This design was run with a modified .lib file in place of the original IHP SG13G2 PDK's. Gate delays, capacitances and power were changed (see the excerpt below), so these are not the results of the original IHP SG13G2. The PDK's .lef, .gds and wire RC files are unchanged.

==> config.mk <==
export PLATFORM = ihp-sg13g2
export DESIGN_NAME = alu_issue_queue_flat
export DESIGN_NICKNAME = d
export VERILOG_FILES = /design/src/rtl/alu_issue_queue_if.sv /design/src/rtl/alu_issue_queue.sv /design/src/flat_wrapper.sv
export SDC_FILE = /design/constraint.sdc
export NUM_CORES = 1
export LEC_CHECK = 0
export ABC_CLOCK_PERIOD_IN_PS = 1600
export BUFFER_PORTS_ARGS = -buffer_cell sg13g2_buf_1
export CAP_MARGIN = 20
export CORE_ASPECT_RATIO = 0.7
export CORE_MARGIN = 30
export CORE_UTILIZATION = 40
export DETAILED_ROUTE_END_ITERATION = 10
export LIB_FILES = /design/modified/sg13g2_stdcell_typ_1p20V_25C.lib
export PLACE_DENSITY = 0.72
export SETUP_SLACK_MARGIN = 0.4
export SLEW_MARGIN = 40
export SYNTH_ARGS = -nofsm -noshare
export SYNTH_HDL_FRONTEND = slang
export SYNTH_SLANG_ARGS = --single-unit
export TNS_END_PERCENT = 30
==> constraint.sdc <==
create_clock -name clk -period 1.6 [get_ports clk]
set_input_delay 0.08 -clock clk [delete_from_list [all_inputs] [get_ports clk]]
set_output_delay 0.08 -clock clk [all_outputs]
set_load 0.05 [all_outputs]
==> src/rtl/alu_issue_queue_if.sv <==
// Handshake and ALU-drive bundle between the issue queue and its surroundings.
// Latency: none (wires only).
// Backpressure: in_valid/in_ready on the request side, out_valid/out_ready on the result side.
// Optional macro ALU_ISSUE_ZERO_FLAG_EN adds the out_zero signal.
interface alu_issue_queue_if #(
    parameter int WIDTH  = 32,
    parameter int CTRL_W = 3,
    parameter int DEPTH  = 4
);
    localparam int CNT_W = $clog2(DEPTH) + 1;

    logic              in_valid;
    logic              in_ready;
    logic [WIDTH-1:0]  in_a;
    logic [WIDTH-1:0]  in_b;
    logic [CTRL_W-1:0] in_ctrl;
    logic [WIDTH-1:0]  alu_a;
    logic [WIDTH-1:0]  alu_b;
    logic [CTRL_W-1:0] alu_ctrl;
    logic [WIDTH-1:0]  alu_q;
    logic              out_valid;
    logic              out_ready;
    logic [WIDTH-1:0]  out_q;
    logic [CTRL_W-1:0] out_ctrl;
    logic [CNT_W-1:0]  count;
`ifdef ALU_ISSUE_ZERO_FLAG_EN
    logic              out_zero;
`endif

    // Issue-queue side.
    modport slave (
`ifdef ALU_ISSUE_ZERO_FLAG_EN
        output out_zero,
`endif
        input  in_valid, in_a, in_b, in_ctrl, alu_q, out_ready,
        output in_ready, alu_a, alu_b, alu_ctrl, out_valid, out_q, out_ctrl, count
    );

    // Producer / ALU / consumer side.
    modport master (
`ifdef ALU_ISSUE_ZERO_FLAG_EN
        input  out_zero,
`endif
        output in_valid, in_a, in_b, in_ctrl, alu_q, out_ready,
        input  in_ready, alu_a, alu_b, alu_ctrl, out_valid, out_q, out_ctrl, count
    );
endinterface

==> src/rtl/alu_issue_queue.sv <==
// Buffers ALU requests in a FIFO, issues one at a time to the ALU and registers its result.
// Latency: push at edge N, pop at N+1, out_valid high after N+2; one result per 2 cycles.
// Backpressure: in_ready = (count < DEPTH) only; result held stable while out_valid && !out_ready.
// Optional macro ALU_ISSUE_ZERO_FLAG_EN adds a registered out_zero flag.
module alu_issue_queue #(
    parameter int WIDTH  = 32,
    parameter int CTRL_W = 3,
    parameter int DEPTH  = 4
) (
    input  logic           clk,
    input  logic           rst_n,
    alu_issue_queue_if.slave bus
);
    localparam int AW    = $clog2(DEPTH);
    localparam int CW    = AW + 1;
    localparam int ENT_W = CTRL_W + 2 * WIDTH;
    localparam logic [CW-1:0] FULL = CW'(DEPTH);

    localparam logic [1:0] IDLE  = 2'd0;
    localparam logic [1:0] ISSUE = 2'd1;
    localparam logic [1:0] HOLD  = 2'd2;

    logic [ENT_W-1:0]  mem [DEPTH];
    logic [AW-1:0]     wr_ptr;
    logic [AW-1:0]     rd_ptr;
    logic [CW-1:0]     count_r;
    logic [1:0]        state;
    logic [WIDTH-1:0]  alu_a_r;
    logic [WIDTH-1:0]  alu_b_r;
    logic [CTRL_W-1:0] alu_ctrl_r;
    logic              out_valid_r;
    logic [WIDTH-1:0]  out_q_r;
    logic [CTRL_W-1:0] out_ctrl_r;
    logic              push;
    logic              pop;
    logic [ENT_W-1:0]  head;

    // in_ready looks only at the registered count, so a full FIFO refuses a push even while popping.
    assign bus.in_ready = (count_r < FULL);
    assign push         = bus.in_valid && bus.in_ready;
    assign pop          = (count_r != '0) &&
                          ((state == IDLE) || ((state == HOLD) && bus.out_ready));
    assign head         = mem[rd_ptr];

    assign bus.alu_a     = alu_a_r;
    assign bus.alu_b     = alu_b_r;
    assign bus.alu_ctrl  = alu_ctrl_r;
    assign bus.out_valid = out_valid_r;
    assign bus.out_q     = out_q_r;
    assign bus.out_ctrl  = out_ctrl_r;
    assign bus.count     = count_r;

    // FIFO storage: written on push, contents are don't-care until pushed so no reset.
    always_ff @(posedge clk) begin
        if (push) begin
            mem[wr_ptr] <= {bus.in_ctrl, bus.in_b, bus.in_a};
        end
    end

    // FIFO pointers and occupancy; pointers wrap naturally since DEPTH is a power of two.
    always_ff @(posedge clk or negedge rst_n) begin
        if (!rst_n) begin
            wr_ptr  <= '0;
            rd_ptr  <= '0;
            count_r <= '0;
        end else begin
            if (push) wr_ptr <= wr_ptr + 1'b1;
            if (pop)  rd_ptr <= rd_ptr + 1'b1;
            case ({push, pop})
                2'b10:   count_r <= count_r + 1'b1;
                2'b01:   count_r <= count_r - 1'b1;
                default: count_r <= count_r;
            endcase
        end
    end

    // Issue FSM: load ALU operands on pop, capture the settled ALU result one cycle later, hold until taken.
    always_ff @(posedge clk or negedge rst_n) begin
        if (!rst_n) begin
            state       <= IDLE;
            alu_a_r     <= '0;
            alu_b_r     <= '0;
            alu_ctrl_r  <= '0;
            out_valid_r <= 1'b0;
            out_q_r     <= '0;
            out_ctrl_r  <= '0;
        end else begin
            if (pop) begin
                alu_a_r    <= head[WIDTH-1:0];
                alu_b_r    <= head[2*WIDTH-1:WIDTH];
                alu_ctrl_r <= head[ENT_W-1:2*WIDTH];
            end
            case (state)
                IDLE: begin
                    if (pop) state <= ISSUE;
                end
                ISSUE: begin
                    out_q_r     <= bus.alu_q;
                    out_ctrl_r  <= alu_ctrl_r;
                    out_valid_r <= 1'b1;
                    state       <= HOLD;
                end
                HOLD: begin
                    if (bus.out_ready) begin
                        out_valid_r <= 1'b0;
                        state       <= pop ? ISSUE : IDLE;
                    end
                end
                default: state <= IDLE;
            endcase
        end
    end

`ifdef ALU_ISSUE_ZERO_FLAG_EN
    logic out_zero_r;
    assign bus.out_zero = out_zero_r;

    // Zero flag is captured in the same cycle as out_q so the two always describe the same result.
    always_ff @(posedge clk or negedge rst_n) begin
        if (!rst_n) begin
            out_zero_r <= 1'b0;
        end else if (state == ISSUE) begin
            out_zero_r <= (bus.alu_q == '0);
        end
    end
`endif
endmodule

==> src/flat_wrapper.sv <==
// flat-port wrapper written by rule: the top's interface ports become plain ports
module alu_issue_queue_flat 
#(
    parameter int WIDTH  = 32,
    parameter int CTRL_W = 3,
    parameter int DEPTH  = 4
)
  (clk, rst_n, bus_in_valid, bus_in_a, bus_in_b, bus_in_ctrl, bus_alu_q, bus_out_ready, bus_in_ready, bus_alu_a, bus_alu_b, bus_alu_ctrl, bus_out_valid, bus_out_q, bus_out_ctrl, bus_count);
  alu_issue_queue_if #(.WIDTH(WIDTH), .CTRL_W(CTRL_W), .DEPTH(DEPTH)) bus_i ();
  input  logic clk;
  input  logic rst_n;
  input wire logic [$bits(bus_i.in_valid)-1:0] bus_in_valid;
  input wire logic [$bits(bus_i.in_a)-1:0] bus_in_a;
  input wire logic [$bits(bus_i.in_b)-1:0] bus_in_b;
  input wire logic [$bits(bus_i.in_ctrl)-1:0] bus_in_ctrl;
  input wire logic [$bits(bus_i.alu_q)-1:0] bus_alu_q;
  input wire logic [$bits(bus_i.out_ready)-1:0] bus_out_ready;
  output wire logic [$bits(bus_i.in_ready)-1:0] bus_in_ready;
  output wire logic [$bits(bus_i.alu_a)-1:0] bus_alu_a;
  output wire logic [$bits(bus_i.alu_b)-1:0] bus_alu_b;
  output wire logic [$bits(bus_i.alu_ctrl)-1:0] bus_alu_ctrl;
  output wire logic [$bits(bus_i.out_valid)-1:0] bus_out_valid;
  output wire logic [$bits(bus_i.out_q)-1:0] bus_out_q;
  output wire logic [$bits(bus_i.out_ctrl)-1:0] bus_out_ctrl;
  output wire logic [$bits(bus_i.count)-1:0] bus_count;
  assign bus_i.in_valid = bus_in_valid;
  assign bus_i.in_a = bus_in_a;
  assign bus_i.in_b = bus_in_b;
  assign bus_i.in_ctrl = bus_in_ctrl;
  assign bus_i.alu_q = bus_alu_q;
  assign bus_i.out_ready = bus_out_ready;
  assign bus_in_ready = bus_i.in_ready;
  assign bus_alu_a = bus_i.alu_a;
  assign bus_alu_b = bus_i.alu_b;
  assign bus_alu_ctrl = bus_i.alu_ctrl;
  assign bus_out_valid = bus_i.out_valid;
  assign bus_out_q = bus_i.out_q;
  assign bus_out_ctrl = bus_i.out_ctrl;
  assign bus_count = bus_i.count;
  alu_issue_queue #(.WIDTH(WIDTH), .CTRL_W(CTRL_W), .DEPTH(DEPTH)) u_core (.clk(clk), .rst_n(rst_n), .bus(bus_i));
endmodule
==> ihp-sg13g2_excerpts/config.mk <==
# Excerpt of ihp-sg13g2/config.mk
# The design's config.mk overrides what is set with ?=.
export DONT_USE_CELLS += \
sg13g2_lgcp_1 \
sg13g2_sighold \
sg13g2_slgcp_1 \
sg13g2_dfrbp_2
export MIN_ROUTING_LAYER    ?= Metal2
export MAX_ROUTING_LAYER    ?= Metal5
==> ihp-sg13g2_excerpts/tech.lef <==
# Excerpt of ihp-sg13g2/lef/sg13g2_tech.lef
LAYER Metal1
  TYPE ROUTING ;
  DIRECTION HORIZONTAL ;
  PITCH 0.42 ;
  WIDTH 0.16 ;
END Metal1
LAYER Metal2
  TYPE ROUTING ;
  DIRECTION VERTICAL ;
  PITCH 0.48 ;
  WIDTH 0.20 ;
END Metal2
LAYER Metal3
  TYPE ROUTING ;
  DIRECTION HORIZONTAL ;
  PITCH 0.42 ;
  WIDTH 0.20 ;
END Metal3
LAYER Metal4
  TYPE ROUTING ;
  DIRECTION VERTICAL ;
  PITCH 0.48 ;
  WIDTH 0.20 ;
END Metal4
LAYER Metal5
  TYPE ROUTING ;
  DIRECTION HORIZONTAL ;
  PITCH 0.42 ;
  WIDTH 0.20 ;
END Metal5
# Excerpt of ihp-sg13g2/lef/sg13g2_stdcell.lef
SITE CoreSite
  CLASS CORE ;
  SIZE 0.48 BY 3.78 ;
END CoreSite
==> ihp-sg13g2_excerpts/setRC.tcl <==
# Excerpt of ihp-sg13g2/setRC.tcl
# kohm/um and pF/um, for estimates until the routed wires are extracted.
set_layer_rc -layer Metal2 -resistance 2.53519E-03 -capacitance 1.69121E-04
set_layer_rc -layer Metal3 -resistance 1.54329E-03 -capacitance 1.82832E-04
set_layer_rc -layer Metal4 -resistance 6.31424E-04 -capacitance 1.66454E-04
set_layer_rc -layer Metal5 -resistance 6.84051E-04 -capacitance 8.57431E-05
set_wire_rc -signal -resistance 2.07259E-03 -capacitance 1.73072E-04
set_wire_rc -clock -resistance 2.48603E-03 -capacitance 1.44812E-04
==> ihp-sg13g2_excerpts/modified/cells.lib <==
/* modified .lib: these are not the original PDK's values */
/* An excerpt, not the whole library; the values are the modified ones that the flow read. It holds,
   for a selection of cell families, the type with the most total area after synthesis. It also
   covers part of the worst setup path after layout. Delay tables are given for some arcs of that
   path, cut to the rows and columns near its slews and loads. Where several tables fit an arc's
   edges, the slowest sets its delay; tables that set no delay on this path are left out. Further
   tables are examples, with their first few index points only. Everything else is left out. */
/* /design/modified/sg13g2_stdcell_typ_1p20V_25C.lib (modified) */
library (sg13g2_stdcell_typ_1p20V_25C) {
  delay_model : table_lookup;
  capacitive_load_unit (1,pf);
  leakage_power_unit : "1pW";
  time_unit : "1ns";
  voltage_unit : "1V";
  nom_voltage : 1.2;
  power_lut_template (POWER_7x7ds1) {
    variable_1 : input_transition_time;
    variable_2 : total_output_net_capacitance;
  }
  lu_table_template (TIMING_DELAY_7x7ds1) {
    variable_1 : input_net_transition;
    variable_2 : total_output_net_capacitance;
  }
  power_lut_template (passive_POWER_7x1ds1) {
    variable_1 : input_transition_time;
  }
  cell (sg13g2_a21o_1) {
    area : 12.7008;
    cell_leakage_power : 101.309;
    pin (X) {
      direction : "output";
      function : "((A1*A2)+B1)";
      max_capacitance : 0.3;
      timing () {
        related_pin : "A1";
        timing_sense : positive_unate;
        timing_type : combinational;
        cell_rise (TIMING_DELAY_7x7ds1) {
          index_1 ("0.0186, 0.0966, 0.174");
          index_2 ("0.001, 0.0234");
          values ( \
            "0.092884, 0.174179", \
            "0.134139, 0.215578", \
            "0.163377, 0.246107" \
          );
        }
      }
    }
    pin (A1) {
      direction : "input";
      capacitance : 0.00198383;
      rise_capacitance : 0.00197829;
      fall_capacitance : 0.00198939;
    }
    pin (A2) {
      direction : "input";
      capacitance : 0.00204936;
      rise_capacitance : 0.00208151;
      fall_capacitance : 0.00201719;
    }
    pin (B1) {
      direction : "input";
      capacitance : 0.00192109;
      rise_capacitance : 0.00196805;
      fall_capacitance : 0.00187414;
    }
  }
  cell (sg13g2_buf_16) {
    area : 45.36;
    cell_leakage_power : 1399.24;
    pin (X) {
      direction : "output";
      function : "A";
      max_capacitance : 4.8;
      timing () {
        related_pin : "A";
        timing_sense : positive_unate;
        timing_type : combinational;
        cell_rise (TIMING_DELAY_7x7ds1) {
          index_1 ("0.0186, 0.0966, 0.174");
          index_2 ("0.001, 0.3744, 0.624");
          values ( \
            "0.0582084, 0.13514, 0.180963", \
            "0.0973544, 0.175527, 0.221254", \
            "0.122747, 0.203016, 0.24854" \
          );
        }
      }
      internal_power () {
        related_pin : "A";
        rise_power (POWER_7x7ds1) {
          index_1 ("0.0186, 0.0966, 0.174");
          index_2 ("0.001, 0.3744");
          values ( \
            "0.0607954, 0.0676552", \
            "0.0598394, 0.0646007", \
            "0.0608133, 0.0635572" \
          );
        }
      }
    }
    pin (A) {
      direction : "input";
      capacitance : 0.0132989;
      rise_capacitance : 0.0135219;
      fall_capacitance : 0.0130759;
    }
  }
  cell (sg13g2_dfrbpq_1) {
    area : 48.9888;
    cell_leakage_power : 275.679;
    pin (Q) {
      direction : "output";
      function : "IQ";
      max_capacitance : 0.3;
    }
    pin (CLK) {
      direction : "input";
      capacitance : 0.00185569;
      rise_capacitance : 0.00198946;
      fall_capacitance : 0.00169961;
      internal_power () {
        rise_power (passive_POWER_7x1ds1) {
          index_1 ("0.0186, 0.0966");
          values ( \
            "0.0109363, 0.0105539" \
          );
        }
      }
    }
    pin (D) {
      direction : "input";
      capacitance : 0.000951145;
      rise_capacitance : 0.000944385;
      fall_capacitance : 0.000957912;
    }
    pin (RESET_B) {
      direction : "input";
      capacitance : 0.00340806;
      rise_capacitance : 0.00341472;
      fall_capacitance : 0.00340251;
    }
    ff (IQ,IQN) {
      clear : "RESET_B'";
      clocked_on : "CLK";
      next_state : "D";
    }
  }
  cell (sg13g2_dfrbpq_2) {
    area : 50.8032;
    pin (Q) {
      direction : "output";
      function : "IQ";
      max_capacitance : 0.6;
      timing () {
        related_pin : "CLK";
        timing_sense : non_unate;
        timing_type : rising_edge;
        cell_fall (TIMING_DELAY_7x7ds1) {
          index_1 ("0.0186, 0.0966");
          index_2 ("0.001, 0.0468, 0.078");
          values ( \
            "0.323584, 0.444588, 0.512602", \
            "0.396484, 0.517348, 0.585436" \
          );
        }
      }
    }
    pin (CLK) {
      direction : "input";
      capacitance : 0.00186197;
      rise_capacitance : 0.00199598;
      fall_capacitance : 0.00170563;
    }
    pin (D) {
      direction : "input";
      capacitance : 0.000953598;
      rise_capacitance : 0.000946931;
      fall_capacitance : 0.000960271;
    }
    pin (RESET_B) {
      direction : "input";
      capacitance : 0.00343758;
      rise_capacitance : 0.00344452;
      fall_capacitance : 0.0034318;
    }
    ff (IQ,IQN) {
      clear : "RESET_B'";
      clocked_on : "CLK";
      next_state : "D";
    }
  }
  cell (sg13g2_inv_1) {
    area : 5.4432;
    cell_leakage_power : 33.3917;
    pin (Y) {
      direction : "output";
      function : "!(A)";
      max_capacitance : 0.3;
    }
    pin (A) {
      direction : "input";
      capacitance : 0.00260938;
      rise_capacitance : 0.00265647;
      fall_capacitance : 0.0025623;
    }
  }
  cell (sg13g2_inv_2) {
    area : 7.2576;
    pin (Y) {
      direction : "output";
      function : "!(A)";
      max_capacitance : 0.6;
      timing () {
        related_pin : "A";
        timing_sense : negative_unate;
        timing_type : combinational;
        cell_fall (TIMING_DELAY_7x7ds1) {
          index_1 ("0.0966, 0.174");
          index_2 ("0.001, 0.0468, 0.078");
          values ( \
            "0.0615926, 0.211048, 0.279072", \
            "0.077332, 0.272142, 0.352102" \
          );
        }
      }
    }
    pin (A) {
      direction : "input";
      capacitance : 0.00516414;
      rise_capacitance : 0.00525652;
      fall_capacitance : 0.00507175;
    }
  }
  cell (sg13g2_mux2_1) {
    area : 18.144;
    cell_leakage_power : 268.51;
    pin (X) {
      direction : "output";
      function : "(!S*A0)+(S*A1)";
      max_capacitance : 0.3;
      timing () {
        related_pin : "S";
        timing_sense : negative_unate;
        timing_type : combinational;
        when : "(A0 * !A1)";
        cell_fall (TIMING_DELAY_7x7ds1) {
          index_1 ("0.0186, 0.0966");
          index_2 ("0.001, 0.0234");
          values ( \
            "0.263353, 0.3889", \
            "0.326785, 0.452194" \
          );
        }
      }
      internal_power () {
        related_pin : "S";
        rise_power (POWER_7x7ds1) {
          index_1 ("0.0186, 0.0966");
          index_2 ("0.001, 0.0234");
          values ( \
            "0.00680758, 0.00709303", \
            "0.00673907, 0.00701005" \
          );
        }
      }
    }
    pin (A0) {
      direction : "input";
      capacitance : 0.00261372;
      rise_capacitance : 0.00265363;
      fall_capacitance : 0.0025738;
    }
    pin (A1) {
      direction : "input";
      capacitance : 0.00271153;
      rise_capacitance : 0.00275129;
      fall_capacitance : 0.00267178;
    }
    pin (S) {
      direction : "input";
      capacitance : 0.00474729;
      rise_capacitance : 0.00479079;
      fall_capacitance : 0.00470379;
    }
  }
  cell (sg13g2_nand2_1) {
    area : 7.2576;
    cell_leakage_power : 82.0581;
    pin (Y) {
      direction : "output";
      function : "!(A*B)";
      max_capacitance : 0.3;
      timing () {
        related_pin : "A";
        timing_sense : negative_unate;
        timing_type : combinational;
        cell_rise (TIMING_DELAY_7x7ds1) {
          index_1 ("0.0186, 0.0966, 0.174");
          index_2 ("0.001, 0.0234, 0.039");
          values ( \
            "0.0279431, 0.106838, 0.160018", \
            "0.0537579, 0.159301, 0.214378", \
            "0.0666405, 0.200869, 0.262524" \
          );
        }
      }
    }
    pin (A) {
      direction : "input";
      capacitance : 0.00253962;
      rise_capacitance : 0.00257632;
      fall_capacitance : 0.00250291;
    }
    pin (B) {
      direction : "input";
      capacitance : 0.00262075;
      rise_capacitance : 0.00272451;
      fall_capacitance : 0.00251698;
    }
  }
  cell (sg13g2_nor2b_2) {
    area : 12.7008;
    pin (Y) {
      direction : "output";
      function : "!(A+!B_N)";
      max_capacitance : 0.6;
      timing () {
        related_pin : "A";
        timing_sense : negative_unate;
        timing_type : combinational;
        cell_rise (TIMING_DELAY_7x7ds1) {
          index_1 ("0.0186, 0.0966");
          index_2 ("0.001, 0.0468");
          values ( \
            "0.0371735, 0.201971", \
            "0.0620794, 0.244714" \
          );
        }
      }
    }
    pin (A) {
      direction : "input";
      capacitance : 0.00459404;
      rise_capacitance : 0.00472066;
      fall_capacitance : 0.00446742;
    }
    pin (B_N) {
      direction : "input";
      capacitance : 0.00217118;
      rise_capacitance : 0.00220727;
      fall_capacitance : 0.0021351;
    }
  }
  cell (sg13g2_nor3_2) {
    area : 16.3296;
    cell_leakage_power : 180.139;
    pin (Y) {
      direction : "output";
      function : "!(A+B+C)";
      max_capacitance : 0.6;
    }
    pin (A) {
      direction : "input";
      capacitance : 0.00466535;
      rise_capacitance : 0.00461207;
      fall_capacitance : 0.00471863;
    }
    pin (B) {
      direction : "input";
      capacitance : 0.00465896;
      rise_capacitance : 0.00465762;
      fall_capacitance : 0.00466029;
    }
    pin (C) {
      direction : "input";
      capacitance : 0.0045132;
      rise_capacitance : 0.00465195;
      fall_capacitance : 0.00437444;
    }
  }
  cell (sg13g2_o21ai_1) {
    area : 9.072;
    cell_leakage_power : 83.5824;
    pin (Y) {
      direction : "output";
      function : "!((A1+A2)*B1)";
      max_capacitance : 0.3;
      timing () {
        related_pin : "A1";
        timing_sense : negative_unate;
        timing_type : combinational;
        cell_rise (TIMING_DELAY_7x7ds1) {
          index_1 ("0.0186, 0.0966, 0.174");
          index_2 ("0.001, 0.0234");
          values ( \
            "0.102267, 0.342149", \
            "0.145883, 0.391729", \
            "0.174243, 0.43416" \
          );
        }
      }
    }
    pin (A1) {
      direction : "input";
      capacitance : 0.00310183;
      rise_capacitance : 0.00318705;
      fall_capacitance : 0.00301661;
    }
    pin (A2) {
      direction : "input";
      capacitance : 0.00307335;
      rise_capacitance : 0.00324534;
      fall_capacitance : 0.00290137;
    }
    pin (B1) {
      direction : "input";
      capacitance : 0.00295286;
      rise_capacitance : 0.00303565;
      fall_capacitance : 0.00287007;
    }
  }
  cell (sg13g2_or3_1) {
    area : 12.7008;
    cell_leakage_power : 93.8807;
    pin (X) {
      direction : "output";
      function : "(A+B+C)";
      max_capacitance : 0.3;
      timing () {
        related_pin : "A";
        timing_sense : positive_unate;
        timing_type : combinational;
        cell_rise (TIMING_DELAY_7x7ds1) {
          index_1 ("0.0186, 0.0966");
          index_2 ("0.001, 0.0234, 0.039");
          values ( \
            "0.11491, 0.235311, 0.313114", \
            "0.187687, 0.308789, 0.386522" \
          );
        }
      }
    }
    pin (A) {
      direction : "input";
      capacitance : 0.00210133;
      rise_capacitance : 0.0021099;
      fall_capacitance : 0.00209276;
    }
    pin (B) {
      direction : "input";
      capacitance : 0.00204738;
      rise_capacitance : 0.00207715;
      fall_capacitance : 0.00201761;
    }
    pin (C) {
      direction : "input";
      capacitance : 0.00194649;
      rise_capacitance : 0.00202451;
      fall_capacitance : 0.00186849;
    }
  }
  cell (sg13g2_tiehi) {
    area : 7.2576;
    cell_leakage_power : 42.9689;
    pin (L_HI) {
      direction : "output";
      function : "1";
    }
  }
  cell (sg13g2_xnor2_1) {
    area : 14.5152;
    cell_leakage_power : 122.703;
    pin (Y) {
      direction : "output";
      function : "!(A^B)";
      max_capacitance : 0.3;
      timing () {
        related_pin : "A";
        timing_sense : non_unate;
        timing_type : combinational;
        cell_rise (TIMING_DELAY_7x7ds1) {
          index_1 ("0.0186, 0.0966, 0.174");
          index_2 ("0.001, 0.0234");
          values ( \
            "0.104984, 0.359781", \
            "0.15814, 0.421865", \
            "0.191161, 0.475488" \
          );
        }
      }
    }
    pin (A) {
      direction : "input";
      capacitance : 0.00365416;
      rise_capacitance : 0.00367574;
      fall_capacitance : 0.00363259;
    }
    pin (B) {
      direction : "input";
      capacitance : 0.0033074;
      rise_capacitance : 0.00332125;
      fall_capacitance : 0.00329356;
    }
  }
}
(results with the modified .lib)
# Cells and area after synthesis, for the excerpt's cell types
# synth_cells_by_type
lib_cell	n	area_um2
dfrbpq_1	380	18615.7
mux2_1	371	6731.4
buf_16	16	725.8
xnor2_1	4	58.1
nor3_2	2	32.7
o21ai_1	3	27.2
a21o_1	2	25.4
nor2b_2	2	25.4
inv_1	4	21.8
nand2_1	3	21.8
or3_1	1	12.7
inv_2	1	7.3
tiehi	1	7.3
other types (12)	127	3447.3
total	917	29759.8

# Cell delays on the worst setup path of the routed design
# Extracted parasitics: loads include the wires, and delays are computed at the effective capacitance, not at the whole load.
# layout_launch
path_type	register -> register
launch_clock_arrival_ns	0.2631
# layout_path_arcs
lib_cell	pins	edge_in_out	input_wire_delay_ns	input_transition_ns	load_pF	cell_delay_ns	out_arrival_ns
dfrbpq_2	CLK -> Q	rise -> fall	0.0000	0.0232	0.0093	0.3498	0.6128
nor2b_2	A -> Y	fall -> rise	0.0001	0.0547	0.0258	0.1419	0.7548
inv_2	A -> Y	rise -> fall	0.0010	0.1501	0.0100	0.1080	0.8639
nor3_2	C -> Y	fall -> rise	0.0001	0.0743	0.0129	0.1423	1.0063
buf_2	A -> X	rise -> rise	0.0001	0.1429	0.0148	0.1349	1.1413
buf_16	A -> X	rise -> rise	0.0002	0.0465	0.1250	0.0950	1.2365
buf_8	A -> X	rise -> rise	0.0075	0.0483	0.0133	0.0780	1.3221
buf_8	A -> X	rise -> rise	0.0002	0.0224	0.0129	0.0648	1.3872
mux2_1	S -> X	rise -> fall	0.0001	0.0209	0.0035	0.2791	1.6664
# layout_path_end
t_arrival_ns	1.6664
required_time_ns	1.6111
setup_slack_ns	-0.0552

(results with the modified .lib)
==> results.json <==
{
  "status": "finished with violations",
  "violations": "setup timing",
  "cts_root_buffer": "buf_16",
  "num_antenna_cells": 0,
  "final_hold_viol_count": 0,
  "fmax_mhz": 604,
  "vias": 9013,
  "drt_wl_total_mm": 55.9,
  "drv_fanout": 0,
  "cts_buffer_depth": 3,
  "min_period_ns": 1.66,
  "cp.required_ns": 1.61,
  "ys_warn_count": 1,
  "die_area_um2": 111000,
  "taps": 0,
  "skew_ns": 0.00576,
  "crit_path_cell_trace": "nor2b_2 -> inv_2 -> nor3_2 -> buf_2 -> buf_16 -> buf_8 -> buf_8 -> mux2_1",
  "dp_hpwl_mm": 42.8,
  "endpoint_kind": "flop",
  "cp-start-kind": "flop",
  "core_area_um2": 73800,
  "relSlewSlack": 0.881,
  "crit_path_start": "u_core.bus.count[2]",
  "fin_nets": 1692,
  "fin_ws_ns": -0.0552,
  "syn_area_um2": 29800,
  "pwr_density_cell_nw_per_um2": 1050,
  "r2r_start": "u_core.bus.count[2]",
  "fin_crit_sh": 1.03,
  "cts_tree": "built",
  "crit_type": "flop to flop",
  "reg2reg_slack_ns": -0.06,
  "grt_max_degree": 9,
  "drc": 0,
  "vias_per_cell": 5.68,
  "netlist.area_leader.share": 0.626,
  "htree_levels": 3,
  "clkLatencyLatePin_ns": 0.27,
  "min_path_type": "input pin to flop",
  "fillers": 3604,
  "avgSynthCellArea_um2": 32.5,
  "final_cell_mix": "374 x dfrbpq_1, 371 x mux2_1, 268 x tiehi",
  "fp.dieH_um": 288,
  "drtIter0Drc": 334,
  "syn_inst": 917,
  "rows": 60,
  "chipWidth_um": 386,
  "setup_viol": 58,
  "worstSetupEndpoint": "u_core.mem[0][1]",
  "rr_worst_depth": 8,
  "synth-seq-area-share": 0.626,
  "numCtsBuffers": 57,
  "antenna_left": 0,
  "tightest_slew_ns": 0.298,
  "wl_per_cell_um": 35.2,
  "crit_top_cell": "buf_8",
  "synth_area_leaders": "dfrbpq_1 63%, mux2_1 23%, mux4_1 8.6%",
  "syn_to_final_growth_pct": 32.8,
  "grt_pass1_vias": 10400,
  "ioPinCount": 210,
  "cts-hold-fix-buffers": 0,
  "cap_viol_max_count": 0,
  "track_usage": 0.0641,
  "synth-seq-cells": 380,
  "place_area_um2": 33100,
  "io_buffers": 209,
  "gp_congestion": 0.534,
  "initial_utilization": 0.403,
  "yosys.area.top_type": "dfrbpq_1",
  "layout-drive-gt1-share": 0.141,
  "fin_hold_ws_ns": 0.129,
  "slew_viol_final": 0,
  "cp.arrival_ns": 1.67,
  "antenna_found_initial": 0,
  "layout_commonest_cell": "dfrbpq_1",
  "utilization": 0.535,
  "regToRegEndpoint": "u_core.mem[0][1]",
  "cts_sinks": 380,
  "rsz0062_at_grt": "true",
  "ir_drop_uv": 10200,
  "path_max_fanout": 7,
  "clk_transition_reported_paths_ns": 0.02,
  "slowest_delay_ns": 0.35,
  "drt_first_pass_iters": 4,
  "synthDistinctLibCells": 25,
  "p_leak_nw": 1960,
  "grt_pass1_wl_mm": 82.4,
  "final_area_um2": 39500,
  "critPathSlowestCell": "dfrbpq_2",
  "grt_overflow": 0
}
[area by class of cell]
type	count	area [µm²]	area share
Sequential cell	380	18600	0.471
Multi-Input combinational cell	469	9660	0.244
Timing Repair Buffer	408	6630	0.168
Clock buffer	58	2610	0.0660
Inverter	5	41.7	0.00106
Tie cell	268	1950	0.0492
[metrics by stage]
stage	setup TNS (ns)	total power, mW	std cells	setup slack (ns)
4_1_cts	-5.89	41.0	1582	-0.0902
6_report	-1.05	41.3	1588	-0.0552
2_1_floorplan	-11.46	29.6	1184	-0.0814
3_3_place_gp	-38.70	31.9	1499	-0.345
3_5_place_dp	-45.60	32.2	1499	-0.351
5_1_grt	-25.58	43.0	1588	-0.167
[cells by family after synthesis]
family	count (synthesis)	share of synthesized area
AOI/OAI and AO/OA	7	0.00262
xor gates and xnor gates	7	0.00341
buffers and inverters	67	0.0504
DFF	380	0.626
muxes	438	0.312
other	1	0.000244
and+or+nand+nor	17	0.00579
[state kept, by name, summed over array words and instances (netlist names), 3 cells and up]
name and count:
u_core.bus.alu_b 32, u_core.mem 268, u_core.bus.out_q 32, u_core.bus.out_ctrl 3, u_core.bus.count 3, u_core.bus.alu_ctrl 3, u_core.bus.alu_a 32
[per-layer routing]
layer   global-route usage  wire length (µm)  up-vias  share of wire
Metal2               0.152             30500     4148           0.54
Metal3               0.109             25400       21           0.45
Metal4                   0                84        0         0.0015
Metal5                   0                 0        -              0
Metal1                   -                 -     4844              -
[Yosys cell counts, drive strengths merged]
master / instances
nand2: 4
nor2: 6
xnor2: 4
xor2: 3
dfrbpq: 380
nor2b: 2
a21o: 2
a221oi: 1
mux2: 371
o21ai: 3
a22oi: 1
mux4: 67
nor3: 4
buf: 62
tiehi: 1
or3: 1
inv: 5
[critical path, delay by kind of cell, from the launching register on]
family                 cells  cell delay [ns]
buffers and inverters      5             0.48
DFF                        1             0.35
and+or+nand+nor            2             0.28
muxes                      1             0.28
[repair_timing]
item / 4_1_cts / 5_1_grt
pin swaps: 9 / 6
endpoints found under the setup margin: 376 / 379
resized for setup: 268 / 68
setup buffers: 25 / 6
[where the power goes]
part,switching [mW],internal (mW)
clock network,2.23,4.33
logic,6.08,7.58
registers,1.60,19.5
[worst min path at each step]
stage,from,slack (ns),endpoint,depth (start not counted)
final,bus_out_ready,0.13,u_core.bus.out_valid,3
after floorplan,bus_in_valid,0.26,u_core.bus.count[1],2
after detailed placement,bus_out_ready,0.40,u_core.bus.out_valid,3
after CTS,bus_out_ready,0.08,u_core.bus.out_valid,3
after global routing,bus_alu_q[4],0.09,u_core.bus.out_q[4],2
after global placement,bus_out_ready,0.38,u_core.bus.out_valid,3
Note: power is estimated with default switching activity, not from simulation.
